[src/rtl/mem_port_arbiter.sv]
// Shares one memory port between I/D line bursts (D priority, streak-bounded); grant 1 cycle after request,
// LINE_WORDS acked beats then a 1-cycle DONE; a missing mem_ack holds the burst indefinitely.
module mem_port_arbiter #(
   parameter int LINE_WORDS   = 4,
   parameter int MAX_D_STREAK = 4
) (
   input  logic        clk,
   input  logic        rst,
   input  logic        i_req,
   input  logic [29:0] i_addr,
   output logic [31:0] i_rdata,
   output logic        i_rvalid,
   output logic        i_done,
   input  logic        d_req,
   input  logic        d_we,
   input  logic [29:0] d_addr,
   input  logic [31:0] d_wdata,
   output logic        d_wready,
   output logic [31:0] d_rdata,
   output logic        d_rvalid,
   output logic        d_done,
   output logic        mem_req,
   output logic        mem_we,
   output logic [29:0] mem_addr,
   output logic [31:0] mem_wdata,
   input  logic [31:0] mem_rdata,
   input  logic        mem_ack,
   output logic [1:0]  owner,
   output logic        pipe_hold
);
   localparam int WB = $clog2(LINE_WORDS);
   localparam int SB = $clog2(MAX_D_STREAK + 1);
   localparam logic [29:0] LOW_MASK = 30'(LINE_WORDS - 1);

   typedef enum logic [1:0] {IDLE, BUSY_I, BUSY_D, DONE} state_t;

   state_t        state;
   state_t        state_nxt;
   logic [WB-1:0] word_cnt;
   logic [SB-1:0] streak;
   logic [29:0]   base;
   logic          we_lat;
   logic [1:0]    owner_lat;
   logic          grant_i;
   logic          grant_d;
   logic          busy;
   logic          last_beat;

   assign busy      = (state == BUSY_I) || (state == BUSY_D);
   assign last_beat = (word_cnt == WB'(LINE_WORDS - 1));

   always_ff @(posedge clk) begin
      if (rst) state <= IDLE;
      else     state <= state_nxt;
   end

   // D wins unless I is waiting and D has already used up its streak allowance.
   always_comb begin
      state_nxt = state;
      grant_i   = 1'b0;
      grant_d   = 1'b0;
      case (state)
         IDLE: begin
            if (d_req && (!i_req || (streak < SB'(MAX_D_STREAK)))) begin
               state_nxt = BUSY_D;
               grant_d   = 1'b1;
            end else if (i_req) begin
               state_nxt = BUSY_I;
               grant_i   = 1'b1;
            end
         end
         BUSY_I, BUSY_D: if (mem_ack && last_beat) state_nxt = DONE;
         DONE:    state_nxt = IDLE;
         default: state_nxt = IDLE;
      endcase
   end

   always_ff @(posedge clk) begin
      if (rst) begin
         word_cnt  <= '0;
         streak    <= '0;
         base      <= '0;
         we_lat    <= 1'b0;
         owner_lat <= 2'b00;
      end else begin
         if (grant_i || grant_d) begin
            base      <= (grant_d ? d_addr : i_addr) & ~LOW_MASK;
            we_lat    <= grant_d & d_we;
            word_cnt  <= '0;
            owner_lat <= grant_d ? 2'b10 : 2'b01;
         end else if (busy && mem_ack) begin
            word_cnt  <= word_cnt + 1'b1;
         end
         if (grant_i)      streak <= '0;
         else if (grant_d) streak <= i_req ? streak + 1'b1 : '0;
      end
   end

   always_comb begin
      mem_req   = 1'b0;
      mem_we    = 1'b0;
      mem_addr  = '0;
      owner     = 2'b00;
      i_rvalid  = 1'b0;
      d_rvalid  = 1'b0;
      d_wready  = 1'b0;
      i_done    = 1'b0;
      d_done    = 1'b0;
      pipe_hold = 1'b0;
      case (state)
         IDLE: pipe_hold = i_req | d_req;
         BUSY_I: begin
            mem_req   = 1'b1;
            mem_addr  = base | 30'(word_cnt);
            owner     = 2'b01;
            i_rvalid  = mem_ack;
            pipe_hold = 1'b1;
         end
         BUSY_D: begin
            mem_req   = 1'b1;
            mem_we    = we_lat;
            mem_addr  = base | 30'(word_cnt);
            owner     = 2'b10;
            d_rvalid  = mem_ack & ~we_lat;
            d_wready  = mem_ack & we_lat;
            pipe_hold = 1'b1;
         end
         DONE: begin
            i_done = (owner_lat == 2'b01);
            d_done = (owner_lat == 2'b10);
         end
         default: ;
      endcase
   end

   assign i_rdata   = mem_rdata;
   assign d_rdata   = mem_rdata;
   assign mem_wdata = d_wdata;
endmodule

[config.mk]
export PLATFORM = ihp-sg13g2
export DESIGN_NAME = mem_port_arbiter
export DESIGN_NICKNAME = d
export VERILOG_FILES = /design/src/rtl/mem_port_arbiter.sv
export SDC_FILE = /design/constraint.sdc
export NUM_CORES = 1
export LEC_CHECK = 0
export BUFFER_PORTS_ARGS = -buffer_cell sg13g2_buf_2
export CORE_MARGIN = 20
export CORE_UTILIZATION = 40
export CTS_CLUSTER_DIAMETER = 200
export DETAILED_ROUTE_END_ITERATION = 8
export PLACE_DENSITY = 0.82
export SYNTH_ARGS = -nofsm -noshare
export SYNTH_HDL_FRONTEND = slang
export SYNTH_SLANG_ARGS = --single-unit
[constraint.sdc]
create_clock -name clk -period 1.15 [get_ports clk]
set_input_delay 0.0575 -clock clk [delete_from_list [all_inputs] [get_ports clk]]
set_output_delay 0.0575 -clock clk [all_outputs]
set_load 0.02 [all_outputs]
======== Yosys cells after proc, flatten, opt, wreduce, memory -nomap -nowiden ========
Index checks and enable logic that the tools add are counted.
word-level totals
  register bits ........................... 38
  logic and storage cells ................. 57
  bits of input ports ..................... 130
cells by class
  reduce and logical (&&, ||, !) cells .... 12
  equality and inequality tests ........... 8
  bitwise gates (word level) .............. 6
  mux-type cells .......................... 22
  $add $sub $neg .......................... 2
  $lt $le $gt $ge ......................... 1
operators by type and width
  cell                   number
  $mux W30               2
  $or A30 B2 Y30         1
  $mux W1                12
  $eq A2 B2 Y1 const B   4
  $mux W2                4
  $pmux W2 S3            1
  $reduce_or A2 Y1       3
  $eq A2 B1 Y1 const B   2
  $pmux W2 S2            1
  $add A3 B1 Y3 const B  1
  $and A1 B1 Y1          3
  $logic_and A1 B1 Y1    3
  $logic_or A1 B1 Y1     3
  $lt A3 B3 Y1 const B   1
  $mux W3                1
  $ne A3 B3 Y1 const B   1
  $add A2 B1 Y2 const B  1
  $logic_not A2 Y1       1
  $ne A2 B1 Y1 const B   1
  $pmux W1 S2            1
  $reduce_and A2 Y1      1
  $logic_not A1 Y1       1
  $not A1 Y1             1
  $or A1 B1 Y1           1

======== Longest topological paths before layout ========
Gate-level depths: netlist of run 1.
  word-level depth ........................ 7
  depth in mapped cells ................... 7
  depth with buffers taken out ............ 4

======== Worst setup path after synthesis of run 1 ========
Ideal clock, no wire load.
  path kind ............................... flip-flop to flip-flop
  from .................................... reg state[0]
  to ...................................... reg base[11]
  path slack .............................. 208 ps
  arrival time ............................ 809 ps
  cell stages (with the launch flop) ...... 8
  library setup time ...................... 132 ps
  path through ............................ dfrbpq_1 -> buf_4 -> nor2_2 -> nand3_1 -> buf_2 -> buf_4 -> nor2_2 -> nor4_2
between the ends
  cells in the longest elaborated chain, start to end .. 3
ends and longest elaborated chain
  item                                            line    source
  from (decl)                                     37      state_t state;
  from (signal assigned)                          54      else state <= state_nxt;
  $logic_not A2 Y1 (*)                            62      case (state)
  $mux W1                                         62
  $mux W30 or $logic_or A1 B1 Y1 (tied branches)  87, 86
  to (signal assigned)                            87      base <= (grant_d ? d_addr : i_addr) & ~LOW_MASK;
  to (decl)                                       41      logic [29:0] base;
Every way passes the cells marked *; elsewhere a longest branch is shown, timed or not.
A chain may end at the register's enable or synchronous reset.

======== Worst setup path after layout of run 1 ========
  from .................................... reg state[1]
  to ...................................... out mem_addr[8]
between the ends
  cells in the longest elaborated chain, start to end .. 3
ends and longest elaborated chain
  item                                          line  source
  $eq A2 B1 Y1 or $eq A2 B2 Y1 (tied branches)  110   case (state)
  $reduce_or A2 Y1 (no source line) (*)         -
  $mux W30 (*)                                  -
  to (decl)                                     24    output logic [29:0] mem_addr,
Marked as above.

==> impl_results.md, run 1 <==
* Part of the Yosys area used for sequential elements at 0.3989
* Layout Nets at 564
* Footprint of the multi-input gates at between 0.0015 and 0.002 mm²
* Port bufs at 101
* Class of the worst hold path: input pin to flop
* Initial antenna violation count at 0
* DRC violation count after routing at 0
* Synth area leader: sg13g2_dfrbpq_1
* Total via count in the routed design at ~2300
* Initial standard-cell utilization of the core at 0.4253
* Setup total negative slack at 0 ps
* Clock skew at roughly 4.2 ps
* Routed length on Metal2 at 5851 µm
* Maximum buffer depth of the clock tree at 2
* Syn-to-layout area delta at 24.92%
* Part of the cycle the worst path needs at 0.9552
* Routed length on Metal3 at around 4600 µm
* Placer congestion estimate at about 0.56
* Synth Warn # at 1
* Result of the run: completed
* Average wire per cell in the routed design at ~24 µm
* Number of register bits inferred by synthesis at 38
* Critical setup path kind: flop to primary output
* Root buf cell: sg13g2_buf_4
* Number of distinct library cells after synthesis at 27
* Total iterations of the first detailed-routing run at 4
* Main synth FF type: sg13g2_dfrbpq_1
* Cells on Worst Hold Path at 3
* Overflow left after global routing at 0
* Global-route wire length before repair at about 15000 µm
* Final Worst Setup Slack at 51.46 ps
* Clock-pin slew of the registers on the worst-case setup and hold paths at ~40 ps
* Count of boundary I/O pins at 266
* Die Width at around 150 µm
* Worst slack, placed at ~60 ps
* Worst R2R Start: state[1]
* Die height at roughly 150 µm
* Pins over their fanout limit at 0
* Per-instance average area after synthesis at roughly 13 µm²
* Req. time, crit path at between 1000 and 1500 ps
* DP Wirelength at around 8500 µm
* Kind of end point of the critical path: primary output
* Unrepaired setup endpoints after global routing: true
* Final setup viols at 0
* Highest clock rate at roughly 900 MHz
* Critical Path Source Type: flop
* Worst Reg-to-Reg Cells at 6
* Worst Hold Launch: i_addr[13]
* Crit-path max FO at 6
* Number of inserted diodes at 0
* Area enclosed by the die boundary at about 0.022 mm²
* Count of max-cap constraint violations at 0
* Share of final-layout standard cells stronger than drive strength 1 at 0.3571
* Metal4 Routed Length at approximately 160 µm
* Tap Count at 0
* Standard-cell rows at 27
* End of the worst register-to-register path: base[25]
* Worst hold margin at ~21 ps
* Worst Max-Slew Pin Slew at ~190 ps
* TritonCTS clock tree: done
* Avg Vias per Cell at approximately 5.2
* Hold violation count in the final report at 0
* Number of instances in the synthesized netlist at between 300 and 400
* Insertion delay of the later-clocked pin in the worst-skew pair at around 220 ps
* Routed Wire Length at 10590 µm
* Shortest period the worst path allows at approximately 1100 ps
* Number of antenna-violating nets in the routed design at 0
* Largest cells by area after synthesis: sg13g2_dfrbpq_1 (40%), sg13g2_buf_1 (16%), sg13g2_nor2_1 (13%), sg13g2_and2_1 (7.0%), sg13g2_nor4_2 (4.7%)
* Critical path arrival at between 1000 and 1500 ps
* Filler cell count at around 650
* Max_slew headroom at 0.9236
* Area of the core at roughly 0.011 mm²
* Hold worst-path end: base[13]
* Area of the mapped netlist at ~0.0047 mm²
* Number of global-route vias before repair at around 2400
* Global-route usage over all layers at 0.06423
* Clock net sink count at 38
* Maximum number of pins on one net before global-route repair at 9
* TritonCTS buffer count at 9
* Post-synth top area share at 0.3989
* First-iteration detailed-routing DRC count at between 90 and 100
* Static leakage power at between 300 and 400 nW
* P per Cell Area at approximately 560 mW/mm²
* Sequential cell area at roughly 0.0019 mm²
* Worst-case register-to-register setup slack at roughly 80 ps
* Max-slew violation total from the final report at 0
* Max VDD drop at about 8400 µV
* CTS H-tree lvls at 3
cells in the mapped netlist (3+ instances only):
| cell | number |
|---|---|
| sg13g2_nor4_1 | 18 |
| sg13g2_nor2_1 | 81 |
| sg13g2_nand2_1 | 5 |
| sg13g2_dfrbpq_1 | 38 |
| sg13g2_nand4_1 | 4 |
| sg13g2_a21oi_1 | 5 |
| sg13g2_buf_8 | 3 |
| sg13g2_buf_1 | 105 |
| sg13g2_inv_1 | 3 |
| sg13g2_nor3_1 | 4 |
| sg13g2_nor2_2 | 11 |
| sg13g2_nor2b_1 | 4 |
| sg13g2_and2_1 | 36 |
| sg13g2_o21ai_1 | 4 |
| sg13g2_nand3_1 | 3 |
| sg13g2_nor4_2 | 10 |
| sg13g2_xor2_1 | 3 |
| sg13g2_buf_4 | 5 |
cells in the final DEF (no fill, tap or decap), drive strengths merged:
cell type and n:
or2 1, and3 2, nand3 3, inv 5, nor4 28, dlygate4sd3 8
a21oi 5, a22oi 2, nor2 92, nor2b 5, nand4 4, xor2 3
tiehi 38, dfrbpq 38, nand2 5, a221oi 1, nor3 4, and2 36
o21ai 4, a21o 1, nand2b 2, buf 147
metrics by stage:
| step | std cells | cell area [µm²] | util | total power (W) |
|---|---|---|---|---|
| after floorplan | 391 | 4935 | - | 0.002485 |
| after global placement | 409 | 5229 | 0.4765 | 0.002526 |
| after detailed placement | 409 | 5229 | 0.4765 | 0.002545 |
| after CTS | 422 | 5407 | 0.4927 | 0.003166 |
| after global routing | 434 | 5830 | 0.5313 | 0.003394 |
| final | 434 | 5830 | 0.5313 | 0.003246 |
flip-flops by register name, indices dropped and copies added (netlist names):
name and flops:
state 2, owner_lat 2, streak 3, base 28
word_cnt 2, we_lat 1
report_power, final:
part	switching [W]	total, W	internal, W
Clock	0.000304	0.000596	0.000292
Sequential	0.0000427	0.00197	0.00193
Combinational	0.000327	0.000677	0.000350
Total	0.000673	0.00325	0.00257
layer usage:
| layer | vias to the layer above | part of all wire | GRT usage |
|---|---|---|---|
| Metal3 | 60 | 0.43 | 0.1019 |
| Metal5 | - | 0 | 0 |
| Metal2 | 989 | 0.55 | 0.1593 |
| Metal1 | 1201 | - | - |
| Metal4 | 0 | 0.015 | 0.003194 |
worst max-delay path, stage by stage (launching register included):
cell	delay, ps
sg13g2_dfrbpq_2	220
sg13g2_xor2_1	170
sg13g2_buf_2	150
sg13g2_buf_8	90
sg13g2_and2_1	100
sg13g2_buf_8	80
logic make-up after synthesis:
| family | synth area share |
|---|---|
| and+or+nand+nor | 0.3628 |
| buffers and inverters | 0.1995 |
| xor gates and xnor gates | 0.009331 |
| other | 0.001555 |
| AOI/OAI and AO/OA | 0.02798 |
| DFF | 0.3989 |
worst max path at each step:
stage,start,endpoint,slack (ps),cells after the start
detailed placement,state[1],base[25],60,6
floorplan,state[0],base[11],210,7
global route,state[1],mem_addr[3],-50,5
global placement,state[1],base[16],130,6
finish,state[1],mem_addr[8],50,5
CTS,state[1],mem_addr[15],0.03,5
cell type report:
type / count / share of cell area
inverters: 3 / 0.002801
repair buffers: 146 / 0.2832
tie cells: 38 / 0.04731
clock inverters: 2 / 0.001867
flip-flops and latches: 38 / 0.3199
clock buffers: 9 / 0.02241
multi-input cells: 198 / 0.3224
what timing repair did:
item / in CTS / in global routing
setup endpoints to repair: 26 / 27
setup buffers: 2 / 4
resized for setup: 9 / 23
pin swaps: 1 / 1
hold endpoints to repair: 0 / 8
hold buffers: 0 / 8
(Power assumes the default switching activity.)
==> inputs of run 2 (changes only) <==
--- a/config.mk
+++ b/config.mk
@@ -11,6 +11,7 @@
 export CTS_CLUSTER_DIAMETER = 200
 export DETAILED_ROUTE_END_ITERATION = 8
 export PLACE_DENSITY = 0.82
+export SLEW_MARGIN = 15
 export SYNTH_ARGS = -nofsm -noshare
 export SYNTH_HDL_FRONTEND = slang
 export SYNTH_SLANG_ARGS = --single-unit
==> constraint.sdc (replaced) <==
create_clock -name clk -period 1.15 [get_ports clk]
set_input_delay 0.115 -clock clk [delete_from_list [all_inputs] [get_ports clk]]
set_output_delay 0.115 -clock clk [all_outputs]
set_load 0.02 [all_outputs]
==> impl_results.md, run 2 (synthesis gave the netlist of run 1 again) <==
* Result of the run: completed
* Filler cell count at 643 (-1.2%)
* CP delay by family, top: buffers and inverters
* Cell-by-cell listing of the critical path: xor2_1 -> buf_8 -> buf_8 -> and2_1 -> buf_8
* Static leakage power at 365.3 nW (+2.3%)
* Worst path most repeated cell: sg13g2_buf_8
* Area enclosed by the die boundary at 0.02191 mm² (unchanged)
* Number of global-route vias before repair at 2402 (+1.5%)
* Maximum buffer depth of the clock tree at 2 (unchanged)
* Area of the core at 0.01097 mm² (unchanged)
* Most common cell after layout, fill and taps aside: sg13g2_buf_2
* Share of final-layout standard cells stronger than drive strength 1 at 0.3679 (+0.01078)
* Highest clock rate at 900.6 MHz (-1.1%)
* Average wire per cell in the routed design at 24.63 µm (+1.0%)
* Clock skew at 4.728 ps (+0.5456 ps)
* Global-route wire length before repair at 15390 µm (unchanged)
* Max VDD drop at 8620 µV (+2.6%)
* Slowest cell on crit path: sg13g2_dfrbpq_2
* Critical path arrival at 1000 ps (-40 ps)
* Kind of end point of the critical path: primary output
* Initial antenna violation count at 0 (unchanged)
* Avg Vias per Cell at 5.257 (+1.4%)
* Largest reg by FF count: base
* Count of max-cap constraint violations at 0 (unchanged)
* Registers with the highest flip-flop counts: base (28), streak (3)
* Total via count in the routed design at 2229 (-0.93%)
* Clock-pin slew of the registers on the worst-case setup and hold paths at 40 ps (about the same)
* Max-slew violation total from the final report at 0 (unchanged)
* First-iteration detailed-routing DRC count at 144 (+50%)
* Routed Wire Length at 10450 µm (-1.3%)
* TritonCTS clock tree: done
* Critical Path Source Type: flop
* Port bufs at 101 (unchanged)
* Layout Nets at 554 (-1.8%)
* Largest stage delay on the critical path at 220 ps (about the same)
* Syn-to-layout area delta at 23.76%
* Clock net sink count at 38 (unchanged)
* Req. time, crit path at 1030 ps (-60 ps)
* Class of the worst hold path: input pin to flop
* Die Width at 148.0 µm (unchanged)
* Hold violation count in the final report at 0 (unchanged)
* Shortest period the worst path allows at 1110 ps (+11.78 ps)
* DP Wirelength at 8482 µm (-0.20%)
* Max_slew headroom at 0.9365 (+0.01289)
* Critical setup path kind: flop to primary output
* Count of non-filler cells in the finished layout at 424 (-2.3%)
* Die height at 148.0 µm (unchanged)
* Worst-case register-to-register setup slack at 110 ps (+30 ps)
* Worst Max-Slew Pin Slew at 159.3 ps (-32.31 ps)
* Total iterations of the first detailed-routing run at 6 (+2)
* Overflow left after global routing at 0 (unchanged)
* CTS H-tree lvls at 3 (unchanged)
* Most frequent cells in the layout: sg13g2_buf_2 (90), sg13g2_nor2_1 (81), sg13g2_tiehi (38)
* Worst slack, placed at 41.10 ps (-18.27 ps)
* Unrepaired setup endpoints after global routing: true
* Standard-cell rows at 27 (unchanged)
* Maximum number of pins on one net before global-route repair at 9 (unchanged)
* Placer congestion estimate at 0.5610 (+0.21%)
* TritonCTS buffer count at 9 (unchanged)
* Number of antenna-violating nets in the routed design at 0 (unchanged)
* DRC violation count after routing at 0 (unchanged)
* Global-route usage over all layers at 0.06409 (-0.0001381)
* Number of inserted diodes at 0 (unchanged)
* Tap Count at 0 (unchanged)
* Insertion delay of the later-clocked pin in the worst-skew pair at 230 ps (about the same)
* Buffering stage count on the worst path with inverters included at 3 (unchanged)
* Hold-fix buffers, CTS at 0 (unchanged)
* Root buf cell: sg13g2_buf_4
* P per Cell Area at 560.6 mW/mm² (+0.67%)
* Initial standard-cell utilization of the core at 0.4253 (unchanged)
* Worst hold margin at 70.85 ps (+49.90 ps)
* Pins over their fanout limit at 0 (unchanged)
* Post-placement cell count at 410 (+0.24%)
* Largest register FFs at 28 (unchanged)
* Crit-path max FO at 8 (+2)
* Count of boundary I/O pins at 266 (unchanged)
* Final setup viols at 0 (unchanged)
* Part of the cycle the worst path needs at 0.9655 (+0.01024)
* Final Worst Setup Slack at 39.68 ps (-11.78 ps)
==> run 2: worst min-delay path, delay by kind of cell <==
family / cells / cell delay, ps
buffers and inverters: 1 / 60
AOI/OAI and AO/OA: 1 / 60
and+or+nand+nor: 1 / 40
==> run 2: metrics by stage <==
step           instance area [µm²]  TNS [ps]  utilization  total power [W]
4_1_cts                       5427         0       0.4945         0.003171
3_5_place_dp                  5255         0       0.4788         0.002555
6_report                      5775         0       0.5263         0.003238
3_3_place_gp                  5255         0       0.4788         0.002537
5_1_grt                       5775    -401.0       0.5263         0.003380
2_1_floorplan                 4935         0            -         0.002485
==> run 2: routing by layer <==
layer | routed length [µm] | vias to the layer above | global-route usage | share of wire
Metal5 | 7 | - | 0 | 0.00067
Metal4 | 171 | 2 | 0.003194 | 0.016
Metal3 | 4529 | 60 | 0.1065 | 0.43
Metal2 | 5737 | 982 | 0.1524 | 0.55
Metal1 | - | 1185 | - | -
==> run 2: power breakdown <==
part	internal [W]	total [W]	switching, W
registers	0.00193	0.00197	0.0000410
clock network	0.000292	0.000596	0.000304
logic	0.000345	0.000670	0.000324
total	0.00257	0.00324	0.000670
==> run 2: path summary, 6_finish.rpt <==
check,endpoint,depth (start not counted),startpoint
setup / recovery,mem_addr[3],5,state[1]
setup reg to reg,base[8],6,state[0]
hold reg to reg,base[24],2,base[24]
hold / removal,we_lat,3,d_we
==> run 2: layout make-up <==
cell class	count	area (µm²)	share of cell area
tie cells	38	275.8	0.04775
clock inverters	2	10.89	0.001885
clock buffers	9	130.6	0.02262
inverters	3	16.33	0.002828
multi-input cells	198	1880	0.3255
flip-flops and latches	38	1865	0.3230
repair buffers	136	1597	0.2765
==> run 2: repair_timing <==
item,in CTS,in global routing
gates resized for setup,8,33
endpoints found under the setup margin,30,41
hold endpoints to repair,0,0
pin swaps,1,7
setup buffers,1,2
==> inputs of run 3 (changes only) <==
--- a/config.mk
+++ b/config.mk
@@ -10,6 +10,7 @@
 export CORE_UTILIZATION = 40
 export CTS_CLUSTER_DIAMETER = 200
 export DETAILED_ROUTE_END_ITERATION = 8
+export HOLD_SLACK_MARGIN = 0.1
 export PLACE_DENSITY = 0.82
 export SLEW_MARGIN = 15
 export SYNTH_ARGS = -nofsm -noshare
==> impl_results.md, run 3 (synthesis gave the netlist of run 1 again) <==
* Result of the run: completed
* TritonCTS clock tree: done
* Maximum number of pins on one net before global-route repair at 9 (unchanged)
* Clock skew at 5.152 ps (+0.4234 ps)
* Most frequent cells in the layout: sg13g2_buf_2 (88), sg13g2_nor2_1 (81), sg13g2_dlygate4sd3_1 (55)
* Worst Max-Slew Pin Slew at 162.4 ps (+3.129 ps)
* Final Instance Area at 0.006711 mm² (+16%)
* Number of inserted diodes at 0 (unchanged)
* Placer congestion estimate at 0.5610 (unchanged)
* Global-route usage over all layers at 0.07330 (+0.009209)
* Shortest period the worst path allows at 1114 ps (+3.712 ps)
* Worst R2R Start: streak[2]
* Critical setup path kind: flop to primary output
* Most common cell after layout, fill and taps aside: sg13g2_buf_2
* Count of boundary I/O pins at 266 (unchanged)
* Area of the core at 0.01097 mm² (unchanged)
* Global-route wire length before repair at 17470 µm (+14%)
* P per Cell Area at 503.9 mW/mm² (-10%)
* Setup total negative slack at 0 ps (unchanged)
* Max_slew headroom at 0.9352 (-0.001248)
* Hold violation count in the final report at 0 (unchanged)
* Largest reg by FF count: base
* DRC violation count after routing at 0 (unchanged)
* Clock-pin slew of the registers on the worst-case setup and hold paths at 40 ps (about the same)
* Count of max-cap constraint violations at 0 (unchanged)
* Area enclosed by the die boundary at 0.02191 mm² (unchanged)
* Req. time, crit path at 1030 ps (about the same)
* Max VDD drop at 8045 µV (-6.7%)
* Worst Reg-to-Reg Cells at 6 (unchanged)
* Class of the worst hold path: input pin to flop
* Critical path arrival at 1000 ps (about the same)
* Kind of end point of the critical path: primary output
* Total iterations of the first detailed-routing run at 6 (unchanged)
* Critical Path Source Type: flop
* End of the worst register-to-register path: base[8]
* Highest clock rate at 897.6 MHz (-0.33%)
* Worst hold margin at 100.2 ps (+29.34 ps)
* Initial antenna violation count at 0 (unchanged)
* Syn-to-layout area delta at 43.82%
* Worst path most repeated cell: sg13g2_buf_8
* Port bufs at 101 (unchanged)
* Standard-cell rows at 27 (unchanged)
* Static leakage power at 329.9 nW (-9.7%)
* Clock net sink count at 38 (unchanged)
* First-iteration detailed-routing DRC count at 219 (+52%)
* Share of final-layout standard cells stronger than drive strength 1 at 0.3257 (-0.04225)
* Die Width at 148.0 µm (unchanged)
* DP Wirelength at 8482 µm (unchanged)
* Number of global-route vias before repair at 2620 (+9.1%)
* Final setup viols at 0 (unchanged)
* Maximum buffer depth of the clock tree at 2 (unchanged)
* CTS H-tree lvls at 3 (unchanged)
* Die height at 148.0 µm (unchanged)
* Largest register FFs at 28 (unchanged)
* Max-slew violation total from the final report at 0 (unchanged)
* Insertion delay of the later-clocked pin in the worst-skew pair at 230 ps (about the same)
* Pins over their fanout limit at 0 (unchanged)
* Worst Hold Launch: rst
* Registers with the highest flip-flop counts: base (28), streak (3)
* Routed Wire Length at 12250 µm (+17%)
* Avg Vias per Cell at 5.294 (+0.71%)
* Worst-case register-to-register setup slack at 100 ps (about the same)
* TritonCTS buffer count at 9 (unchanged)
* Dpl cell area at 0.005255 mm² (unchanged)
* Initial standard-cell utilization of the core at 0.4253 (unchanged)
* Unrepaired setup endpoints after global routing: true
* Cells on Worst Hold Path at 2 (-1)
* Total via count in the routed design at 2536 (+14%)
* Largest stage delay on the critical path at 220 ps (about the same)
* Slowest cell on crit path: sg13g2_dfrbpq_2
* Number of antenna-violating nets in the routed design at 0 (unchanged)
* Part of the cycle the worst path needs at 0.9687 (+0.003228)
* Crit-path max FO at 8 (unchanged)
* Overflow left after global routing at 0 (unchanged)
* Average wire per cell in the routed design at 25.57 µm (+3.8%)
* Root buf cell: sg13g2_buf_4
* Tap Count at 0 (unchanged)
* Layout Nets at 609 (+9.9%)
* Cell-by-cell listing of the critical path: xor2_1 -> buf_8 -> buf_8 -> and2_1 -> buf_8
* Hold worst-path end: base[27]
==> run 3: repair_timing <==
item | 4_1_cts | 5_1_grt
resized for setup | 8 | 35
hold buffers | 55 | 0
endpoints found under the hold margin | 29 | 0
gates cloned | 0 | 0
endpoints found under the setup margin | 30 | 41
pin swaps | 1 | 8
setup buffers | 1 | 2
==> run 3: stage by stage <==
stage,worst slack [ps],power (W),instances,utilization
6_report,35.97,0.003382,479,0.6116
3_5_place_dp,41.10,0.002555,410,0.4788
2_1_floorplan,161.5,0.002485,391,-
3_3_place_gp,105.7,0.002537,410,0.4788
5_1_grt,-35.91,0.003519,479,0.6116
4_1_cts,1.374,0.003284,477,0.5764
==> run 3: worst max path at each step <==
stage | from | to | slack, ps | depth (start not counted)
after floorplan | state[1] | d_wready | 160 | 4
after global placement | streak[2] | base[10] | 110 | 6
after detailed placement | state[1] | base[8] | 40 | 6
after CTS | state[1] | mem_addr[13] | 1 | 5
after global routing | state[1] | mem_addr[6] | -40 | 5
final | state[1] | mem_addr[3] | 40 | 5
==> run 3: area by class of cell <==
cell class,instances,area [µm²]
Clock inverter,2,10.89
Tie cell,38,275.8
Clock buffer,9,130.6
Sequential cell,38,1865
Timing Repair Buffer,191,2524
Multi-Input combinational cell,198,1889
Fill cell,567,4262
Inverter,3,16.33
==> run 3: layer usage <==
| layer | share of wire | vias to the layer above | routed length [µm] | track usage |
|---|---|---|---|---|
| Metal1 | - | 1295 | - | - |
| Metal3 | 0.40 | 95 | 4850 | 0.1085 |
| Metal2 | 0.56 | 1146 | 6896 | 0.1903 |
| Metal4 | 0.041 | 0 | 501 | 0.005323 |
| Metal5 | 0 | - | 0 | 0 |
==> run 3: critical path: cells and delay by family (launching register included) <==
family | cells | cell delay [ps]
xor gates and xnor gates | 1 | 140
buffers and inverters | 3 | 290
DFF | 1 | 220
and+or+nand+nor | 1 | 110
==> run 3: where the power goes <==
| part | internal (W) | total [W] | switching [W] |
|---|---|---|---|
| registers | 0.00193 | 0.00197 | 0.0000418 |
| logic | 0.000451 | 0.000806 | 0.000355 |
| clock network | 0.000292 | 0.000603 | 0.000311 |
| total | 0.00267 | 0.00338 | 0.000708 |
